$ cat src/rtl/cpu_gpr_wb_arbiter.sv
// Round-robin writeback arbiter for the single GPR file write port.
// Requesters use a valid/ready handshake. The winning write is registered
// into a one-stage buffer that drives the active-low regfile write port.
// Writes to register 0 are dropped when ZERO_REG is set.
// Cycles with two or more valid requests are counted in a saturating counter.
module cpu_gpr_wb_arbiter #(
  parameter int DATA     = 32,
  parameter int ADDR     = 5,
  parameter int REQ      = 3,
  parameter int ZERO_REG = 1,
  parameter int CNT      = 16
) (
  input  logic                 clk,
  input  logic                 reset_,
  input  logic [REQ-1:0]       req_valid,
  input  logic [REQ*ADDR-1:0]  req_addr,
  input  logic [REQ*DATA-1:0]  req_data,
  output logic [REQ-1:0]       req_ready,
  output logic                 rf_we_,
  output logic [ADDR-1:0]      rf_waddr,
  output logic [DATA-1:0]      rf_wdata,
  output logic [CNT-1:0]       conflict_cnt
);

  localparam int PW = $clog2(REQ);
  localparam logic [PW-1:0] LAST = PW'(REQ - 1);

  logic [PW-1:0]   ptr_q, ptr_d;
  logic            we_n_q, we_n_d;
  logic [ADDR-1:0] waddr_q, waddr_d;
  logic [DATA-1:0] wdata_q, wdata_d;
  logic [CNT-1:0]  cnt_q, cnt_d;

  logic [REQ-1:0]  grant;
  logic [PW-1:0]   gnt_idx;
  logic            found;
  logic            transfer;
  logic [ADDR-1:0] sel_addr;
  logic [DATA-1:0] sel_data;

  // Round-robin scan starting at ptr_q; first valid requester wins.
  always_comb begin
    int unsigned idx;
    logic [PW-1:0] pidx;
    grant   = '0;
    gnt_idx = '0;
    found   = 1'b0;
    idx     = 0;
    pidx    = '0;
    for (int unsigned k = 0; k < REQ; k++) begin
      idx = int'(ptr_q) + k;
      if (idx >= REQ) idx = idx - REQ;
      pidx = PW'(idx);
      if (!found && req_valid[pidx]) begin
        found       = 1'b1;
        grant[pidx] = 1'b1;
        gnt_idx     = pidx;
      end
    end
  end

  assign req_ready = reset_ ? grant : '0;
  assign transfer  = |grant;

  // Next-state for pointer, output buffer and conflict counter.
  always_comb begin
    ptr_d    = ptr_q;
    we_n_d   = 1'b1;
    waddr_d  = waddr_q;
    wdata_d  = wdata_q;
    cnt_d    = cnt_q;
    sel_addr = req_addr[gnt_idx*ADDR +: ADDR];
    sel_data = req_data[gnt_idx*DATA +: DATA];
    if (transfer) begin
      ptr_d   = (gnt_idx == LAST) ? '0 : gnt_idx + PW'(1);
      waddr_d = sel_addr;
      wdata_d = sel_data;
      // Register 0 still completes the handshake and loads the buffer; only the enable is suppressed.
      we_n_d  = (ZERO_REG != 0) && (sel_addr == '0);
    end
    if (($countones(req_valid) > 1) && (cnt_q != '1)) cnt_d = cnt_q + CNT'(1);
  end

  // State registers with synchronous active-low reset.
  always_ff @(posedge clk) begin
    if (!reset_) begin
      ptr_q   <= '0;
      we_n_q  <= 1'b1;
      waddr_q <= '0;
      wdata_q <= '0;
      cnt_q   <= '0;
    end else begin
      ptr_q   <= ptr_d;
      we_n_q  <= we_n_d;
      waddr_q <= waddr_d;
      wdata_q <= wdata_d;
      cnt_q   <= cnt_d;
    end
  end

  assign rf_we_       = we_n_q;
  assign rf_waddr     = waddr_q;
  assign rf_wdata     = wdata_q;
  assign conflict_cnt = cnt_q;

endmodule

$ cat config.mk
export PLATFORM = asap7
export DESIGN_NAME = cpu_gpr_wb_arbiter
export DESIGN_NICKNAME = d
export VERILOG_FILES = /design/src/rtl/cpu_gpr_wb_arbiter.sv
export SDC_FILE = /design/constraint.sdc
export NUM_CORES = 1
export LEC_CHECK = 0
export BUFFER_PORTS_ARGS = -buffer_cell BUFx2_ASAP7_75t_R
export CAP_MARGIN = 10
export CELL_PAD_IN_SITES_DETAIL_PLACEMENT = 2
export CELL_PAD_IN_SITES_GLOBAL_PLACEMENT = 2
export CORE_AREA = 1 1 14.7 14.9
export CORNER = WC
export CTS_CLUSTER_DIAMETER = 40
export DETAILED_ROUTE_END_ITERATION = 12
export DIE_AREA = 0 0 15.7 15.9
export GPL_ROUTABILITY_DRIVEN = 0
export GPL_TIMING_DRIVEN = 0
export PLACE_DENSITY_LB_ADDON = 0.2
export SYNTH_ARGS = -nofsm -noshare
export SYNTH_HDL_FRONTEND = slang
export SYNTH_SLANG_ARGS = --single-unit
$ cat constraint.sdc
# times in ps, capacitances in fF
create_clock -name clk -period 640 [get_ports clk]
set_input_delay 64 -clock clk [delete_from_list [all_inputs] [get_ports clk]]
set_output_delay 64 -clock clk [all_outputs]
set_load 2 [all_outputs]
==> impl_metrics.yaml, run 1 <==
global_routing:
  grt_first_pass_wirelength_um: 2460
  grt_pass1_vias: 4938
  grt_usage_pct: 7.84
  gr-total-overflow: 0
  grt_max_degree: 17
logic_synthesis:
  synth-seq-cells: 56
  synth_area_leaders: "DFFHQNx1, OA21x2, AND2x2, AO21x1, INVx1"
  synth_warnings: 1
  syn-cell-area_um2: 51.2
  synth_nets: 574
  synth.avg_cell_area_um2: 0.112
  yosys.area.top_type: "DFFHQNx1"
  syn_inst: 458
  async_reset_ff_share_pct: 0
  ys.flop_type: "DFFHQNx1"
  yosysUniqueCellTypes: 29
  synthTopCellsByCount: "AND2x2, OA21x2, AO21x1"
  synth.most_common_cell: "AND2x2"
  ys_seq_area_share_pct: 31.9
  synth.top_cell.area_share_pct: 31.9
min_path:
  min_path_cells: 3
  hold_class: "in -> reg"
outcome:
  status: "completed"
cts:
  hold_buffers: 0
  cts_resized: 0
  cts_tree: "done"
  cts_root_buf: "BUFx4"
  cts_sinks: 56
  clk_pin_slew_ps: 49
  numCtsBuffers: 5
  cts_setup_buffers: 0
  insertion_delay_ps: 88
  max-clock-path-buffers: 2
  htreeDepth: 2
cells_and_area:
  n_antenna_cell: 0
  regArea_um2: 16.3
  final_nets: 750
  multi_input_area_um2: 29.5
  fillers: 1268
  final_area_um2: 67.4
  stdcell_count: 737
  final_layout_size_suffix_gt1_share_pct: 58.9
  synthToLayoutAreaGrowth_pct: 31.5
sta:
  setup_tns_ps: 0
  fmax_mhz: 1760
  max-slew-margin-rel_pct: 50.6
  finalCritPeriodShare_pct: 88.7
  whs_ps: 18.2
  period_minus_slack_ps: 567
  fin_skew_ps: 6.42
  hold_viol_final: 0
  rsz0062_at_grt: "no"
  tightest_slew_ps: 158
  slew_violations: 0
  finalSetupViolCount: 0
detailed_routing:
  drc: 0
  m2_length_um: 609
  vias_per_cell: 6.16
  dr_total_vias: 4542
  avgRoutedWirePerCell_um: 2.13
  drtPass1Iterations: 3
  totalWireLength_um: 1570
  dr_wl_m4_um: 179
  drt_iter0_drc: 86
  route.m3.wl_um: 671
  ant_nets: 0
worst_setup_path:
  cp.required_ps: 576
  critPathSlowestCell: "DFFHQNx1"
  reg2reg_slack_ps: 122
  crit_family: "compound AO/OA/AOI/OAI gates"
  slowest_delay_ps: 119
  crit_top_cell: "BUFx2"
  start_kind: "flop"
  cp_max_fo: 10
  path_cells: "AO21x1 > AOI221x1 > BUFx2 > AND2x2 > BUFx2"
  end_kind: "output pin"
  cp.depth: 5
  path_buf_inv: 2
  crit_type: "reg -> out"
  cp_data_arrival_time_ps: 503
  worst_r2r_path_depth: 8
pwr:
  total_power_uw: 204
  power.leakage_nw: 882
  pwr_density_cell_nw_per_um2: 3020
  vdd_drop_max_mv: 0.964
run:
  maxCapViolations: 0
place:
  dp_hpwl_um: 1280
  post_dp_cell_area_um2: 66.5
  placedCellCount: 729
  io_buffers: 169
floorplanning:
  fp-row-count: 51
  io_pins: 173
  coreArea_um2: 188
  die_w_um: 15.7
  initial_core_util_pct: 27.2
  dieArea_um2: 250
  fp.dieH_um: 15.9
layout make-up:
class	instances	area share, %
multi-input combinational	306	43.7
sequential	56	24.2
timing repair buffer	169	18.3
tap	102	4.42
buffer	36	4.13
inverter	60	3.90
clock buffer	7	1.17
clock inverter	1	0.108
metal layers:
layer | global-route usage (%) | vias up | share of wire, %
M1 | - | 1862 | -
M3 | 14.8 | 228 | 43
M7 | 0 | - | 0
M4 | 4.77 | 92 | 11
M2 | 15.9 | 2360 | 39
M5 | 3.02 | 0 | 6.9
M6 | 0 | 0 | 0
registers in the layout, summed over array words and instances (netlist names):
register / count
rf_we_: 1
rf_wdata: 32
ptr_q: 2
conflict_cnt: 16
rf_waddr: 5
worst min-delay path, delay by kind of cell:
kind                   cells  cell delay, ps
AO/OA/AOI/OAI              2              30
buffers and inverters      1              40
cell families after synthesis:
family | Yosys count | synth area share [%]
simple gates | 135 | 23.9
flops | 56 | 31.9
xor+xnor | 2 | 0.655
buf+inv | 96 | 10.6
compound gates | 169 | 33.0
through the flow:
stage | util, % | setup WS [ps]
floorplan | - | 154
global route | 35.8 | 39.3
finish | 35.8 | 72.5
CTS | 35.8 | 61.2
detailed placement | 35.3 | 122
global placement | 35.3 | 130
worst paths after layout:
check	end	start
setup / recovery	req_ready[1]	ptr_q[0]
hold / removal	conflict_cnt[10]	reset_
setup reg to reg	conflict_cnt[3]	conflict_cnt[6]
hold reg to reg	conflict_cnt[10]	conflict_cnt[10]
where the power goes:
group | internal [mW] | switching (mW)
Combinational | 0.0379 | 0.0294
Sequential | 0.0886 | 0.00233
Clock | 0.0180 | 0.0265
Total | 0.144 | 0.0582
cell usage in the layout (no fill, tap or decap), types with 2 or more instances in the layout:
cell	n
OA211x2	3
OR4x1	2
AO21x1	69
OA21x2	74
OR2x2	3
AOI21x1	2
AND2x2	76
AO221x1	5
BUFx3	3
DFFHQNx1	56
INVx1	60
BUFx2	201
OAI21x1	12
AND3x1	16
AO22x1	2
BUFx4	5
NAND2x1	8
OR3x1	15
OR4x2	3
NOR2x1	8
(Power assumes the default switching activity.)
==> run 2: changes to the inputs <==
- CELL_PAD_IN_SITES_DETAIL_PLACEMENT: 2 -> 0
- CELL_PAD_IN_SITES_GLOBAL_PLACEMENT: 2 -> 1
- CORE_AREA: 1 1 14.7 14.9 -> 1 1 11.2 15.5
- DIE_AREA: 0 0 15.7 15.9 -> 0 0 12.2 16.5
- REMOVE_ABC_BUFFERS: unset -> 1
==> impl_metrics.yaml, run 2 (synthesized netlist as in run 1, its figures left out) <==
outcome:
  status: "completed"
detailed_routing:
  dr_total_vias: 4314
  m2_length_um: 458
  drtPass1Iterations: 4
  vias_per_cell: 5.98
  totalWireLength_um: 1300
  drt_iter0_drc: 47
  drc: 0
  ant_nets: 0
  route.m3.wl_um: 596
  avgRoutedWirePerCell_um: 1.80
  dr_wl_m4_um: 142
sta:
  fmax_mhz: 1680
  period_minus_slack_ps: 597
  tightest_slew_ps: 213
  rsz0062_at_grt: "no"
  slew_violations: 0
  finalSetupViolCount: 0
  max-slew-margin-rel_pct: 33.5
  hold_viol_final: 0
  fin_skew_ps: 5.50
  fin_ws_ps: 43.3
  finalCritPeriodShare_pct: 93.2
pwr:
  total_power_uw: 200
  pwr_density_cell_nw_per_um2: 2980
  vdd_drop_max_mv: 1.11
  power.leakage_nw: 877
cells_and_area:
  n_antenna_cell: 0
  synthToLayoutAreaGrowth_pct: 30.7
  final_layout_size_suffix_gt1_share_pct: 57.8
  final_common_cell: "BUFx2"
  final_cell_mix: "BUFx2, AND2x2, OA21x2, AO21x1, INVx1"
  largest_register_ffs: 32
  final_nets: 731
  stdcell_count: 722
worst_setup_path:
  start_kind: "flop"
  cp.required_ps: 576
  cp_max_fo: 38
  crit_type: "reg -> out"
  end_kind: "output pin"
  cp_data_arrival_time_ps: 533
global_routing:
  gr-total-overflow: 0
  grt_usage_pct: 7.76
  grt_pass1_vias: 4357
  grt_max_degree: 39
  grt_first_pass_wirelength_um: 2010
min_path:
  hold_class: "in -> reg"
cts:
  cts_resized: 0
  clk_pin_slew_ps: 45
  insertion_delay_ps: 86
  htreeDepth: 2
  cts_tree: "done"
  numCtsBuffers: 5
  max-clock-path-buffers: 2
  cts_root_buf: "BUFx4"
  cts_sinks: 56
  hold_buffers: 0
  cts_setup_buffers: 0
place:
  placedCellCount: 714
  dp_hpwl_um: 1050
  io_buffers: 172
  dp_slack_ps: 127
floorplanning:
  coreArea_um2: 145
  io_pins: 173
  die_w_um: 12.2
  dieArea_um2: 201
  fp.dieH_um: 16.5
  fp-row-count: 53
  initial_core_util_pct: 35.2
run:
  maxCapViolations: 0
[run 2: cell count changes in the layout (fill, tap and decap cells not counted), moves of 2 or more]
cell     previous run  this run
BUFx4f              0         3
BUFx6f              1         8
BUFx2             201       174
BUFx12f             0         2
[run 2: through the flow]
stage	TNS [ps]	utilization (%)	hold slack, ps	area (µm²)
floorplan	0	-	64.5	48.4
global placement	-17.4	44.1	83.3	64.0
detailed placement	0	45.5	83.6	66.2
CTS	0	46.1	39.2	66.9
global route	0	46.1	40.0	66.9
finish	0	46.1	41.3	66.9
[run 2: routing by layer]
| metal | part of all wire, % | up-vias | track usage [%] |
|---|---|---|---|
| M1 | - | 1824 | - |
| M2 | 35 | 2140 | 15.2 |
| M3 | 46 | 259 | 15.5 |
| M4 | 11 | 91 | 3.74 |
| M5 | 7.8 | 0 | 3.63 |
| M6 | 0 | 0 | 0 |
| M7 | 0 | - | 0 |
[run 2: final cells by class]
cell class / count / area (µm²)
inverters: 60 / 2.62
flip-flops and latches: 56 / 16.3
fillers: 852 / 78.3
repair buffers: 186 / 14.6
clock buffers: 8 / 0.773
well taps: 106 / 3.09
multi-input cells: 306 / 29.5
[run 2: worst max-delay path, stage by stage (launching register included)]
cell      delay (ps)
DFFHQNx1         116
INVx1             46
AND3x1            57
OA21x2           124
AND2x2            63
BUFx2             33
[run 2: report_power, final]
group,internal (mW),switching (mW),leakage (nW),total [mW]
Combinational,0.0386,0.0285,711,0.0678
Clock,0.0157,0.0250,12.0,0.0407
Sequential,0.0886,0.00257,155,0.0913
Total,0.143,0.0561,877,0.200
[run 2: path summary, 6_finish.rpt]
| kind | cells after the start | startpoint | end | slack [ps] |
|---|---|---|---|---|
| setup / recovery | 5 | ptr_q[0] | req_ready[2] | 43 |
| hold / removal | 4 | req_addr[12] | rf_we_ | 41 |
| setup reg to reg | 6 | ptr_q[0] | rf_waddr[4] | 127 |
| hold reg to reg | 1 | conflict_cnt[10] | conflict_cnt[10] | 83 |
==> run 3: changes to the inputs <==
- ABC_AREA: unset -> 1
- CORE_AREA: 1 1 11.2 15.5 -> 1 1 11.6 15.9
- DIE_AREA: 0 0 12.2 16.5 -> 0 0 12.6 16.9
==> impl_metrics.yaml, run 3 <==
floorplanning:
  coreArea_um2: 154
  fp-row-count: 54
  die_w_um: 12.6
  fp.dieH_um: 16.9
  io_pins: 173
  initial_core_util_pct: 37.6
  dieArea_um2: 213
worst_setup_path:
  crit_top_cell: "NAND2x1"
  timing.rr.end: "rf_wdata[25]"
  end_kind: "output pin"
  crit_type: "reg -> out"
  startpoint: "ptr_q[0]"
  critPathSlowestCell: "DFFHQNx2"
  start_kind: "flop"
  worst_r2r_path_depth: 14
  timing.rr.start: "ptr_q[0]"
  slowest_delay_ps: 100
  reg2reg_slack_ps: 34
  cp_max_fo: 20
  cp_data_arrival_time_ps: 573
  cp.required_ps: 576
  path_cells: "BUFx6f > BUFx3 > NOR2x2 > NAND2x1 > NAND2x1 > NOR2x1 > NAND3x2 > NAND2x2 > BUFx12 > BUFx12f > AND2x2 > BUFx2"
place:
  placedCellCount: 769
  post_dp_cell_area_um2: 73.3
  io_buffers: 172
  dp_slack_ps: -35.2
  dp_hpwl_um: 1100
cells_and_area:
  final_cell_mix: "BUFx2, INVx1, OA21x2, AOI21x1, DFFHQNx1"
  largest_register_ffs: 32
  final_nets: 805
  stdcell_count: 798
  final_layout_size_suffix_gt1_share_pct: 51.7
  n_antenna_cell: 0
  final_common_cell: "BUFx2"
  synthToLayoutAreaGrowth_pct: 31.7
  fin_util_pct: 49.6
  final_area_um2: 76.1
cts:
  insertion_delay_ps: 88
  numCtsBuffers: 5
  htreeDepth: 2
  cts_root_buf: "BUFx4"
  clk_pin_slew_ps: 49
  cts_sinks: 56
  cts_tree: "done"
  max-clock-path-buffers: 2
  hold_buffers: 0
sta:
  whs_ps: 28.8
  fin_skew_ps: 7.30
  tightest_slew_ps: 257
  fin_ws_ps: 3.45
  rsz0062_at_grt: "yes"
  hold_viol_final: 0
  period_minus_slack_ps: 637
  setup_tns_ps: 0
  finalCritPeriodShare_pct: 99.5
  finalSetupViolCount: 0
  slew_violations: 0
  max-slew-margin-rel_pct: 19.6
  fmax_mhz: 1570
pwr:
  total_power_uw: 306
  vdd_drop_max_mv: 1.35
  power.leakage_nw: 954
  pwr_density_cell_nw_per_um2: 4030
logic_synthesis:
  synth-seq-cells: 56
  synth.top_cell.area_share_pct: 28.3
  yosysUniqueCellTypes: 30
  syn_inst: 509
  ys.flop_type: "DFFHQNx1"
  synth.most_common_cell: "INVx1"
  synth_area_leaders: "DFFHQNx1, OA21x2, AOI21x1, INVx1, AO21x1"
  synth_warnings: 1
  syn-cell-area_um2: 57.8
  ys_seq_area_share_pct: 28.3
  async_reset_ff_share_pct: 0
  synthTopCellsByCount: "INVx1, OA21x2, AOI21x1"
  synth.avg_cell_area_um2: 0.114
  yosys.area.top_type: "DFFHQNx1"
global_routing:
  grt_max_degree: 41
  grt_pass1_vias: 4742
  grt_usage_pct: 7.82
  gr-total-overflow: 0
  grt_first_pass_wirelength_um: 2170
min_path:
  hold_class: "in -> reg"
  holdPathEnd: "rf_waddr[1]"
  hp-start: "req_addr[11]"
  min_path_cells: 5
outcome:
  status: "completed"
detailed_routing:
  dr_total_vias: 4673
  drt_iter0_drc: 48
  ant_nets: 0
  avgRoutedWirePerCell_um: 1.70
  vias_per_cell: 5.86
  drc: 0
  totalWireLength_um: 1360
  drtPass1Iterations: 3
run:
  maxCapViolations: 0
-- run 3: cell type report --
| class | instances | area (µm²) |
|---|---|---|
| Timing Repair Buffer | 207 | 17.1 |
| Tap cell | 108 | 3.15 |
| Fill cell | 885 | 77.4 |
| Sequential cell | 56 | 16.4 |
| Multi-Input combinational cell | 312 | 33.7 |
| Inverter | 107 | 4.86 |
| Clock buffer | 7 | 0.831 |
| Clock inverter | 1 | 0.117 |
-- run 3: worst max-delay path by stage --
stage | to
floorplan | rf_we_
global placement | ptr_q[0]
detailed placement | rf_wdata[25]
CTS | req_ready[1]
global route | req_ready[1]
finish | req_ready[1]
-- run 3: repair_timing --
item / in CTS / in global routing
setup buffers: 9 / 13
gates resized for setup: 2 / 2
pin swaps: 4 / 2
endpoints found under the setup margin: 13 / 18
-- run 3: worst max-delay path, delay by kind of cell, from the launching register on --
| kind | cells | cell delay, ps |
|---|---|---|
| buffers and inverters | 5 | 200 |
| and+or+nand+nor | 7 | 174 |
| DFF | 1 | 100 |
-- run 3: where the power goes --
part	switching, mW	leakage, nW	internal (mW)
clock	0.0272	16.5	0.0195
sequential	0.00385	157	0.0996
combinational	0.0758	780	0.0796
total	0.107	954	0.199
-- run 3: per-layer routing --
metal,vias up,global-route usage (%),routed length (µm)
M4,98,4.76,162
M2,2364,14.6,481
M1,1980,-,-
M7,-,0,0
M6,0,0,0
M3,231,15.4,607
M5,0,3.71,104
-- run 3: cells by family after synthesis --
group           share of synthesized area [%]
compound gates                           38.4
buf+inv                                  13.8
simple gates                             15.9
flops                                    28.3
xor+xnor                                 3.33
fa+ha+maj                               0.227
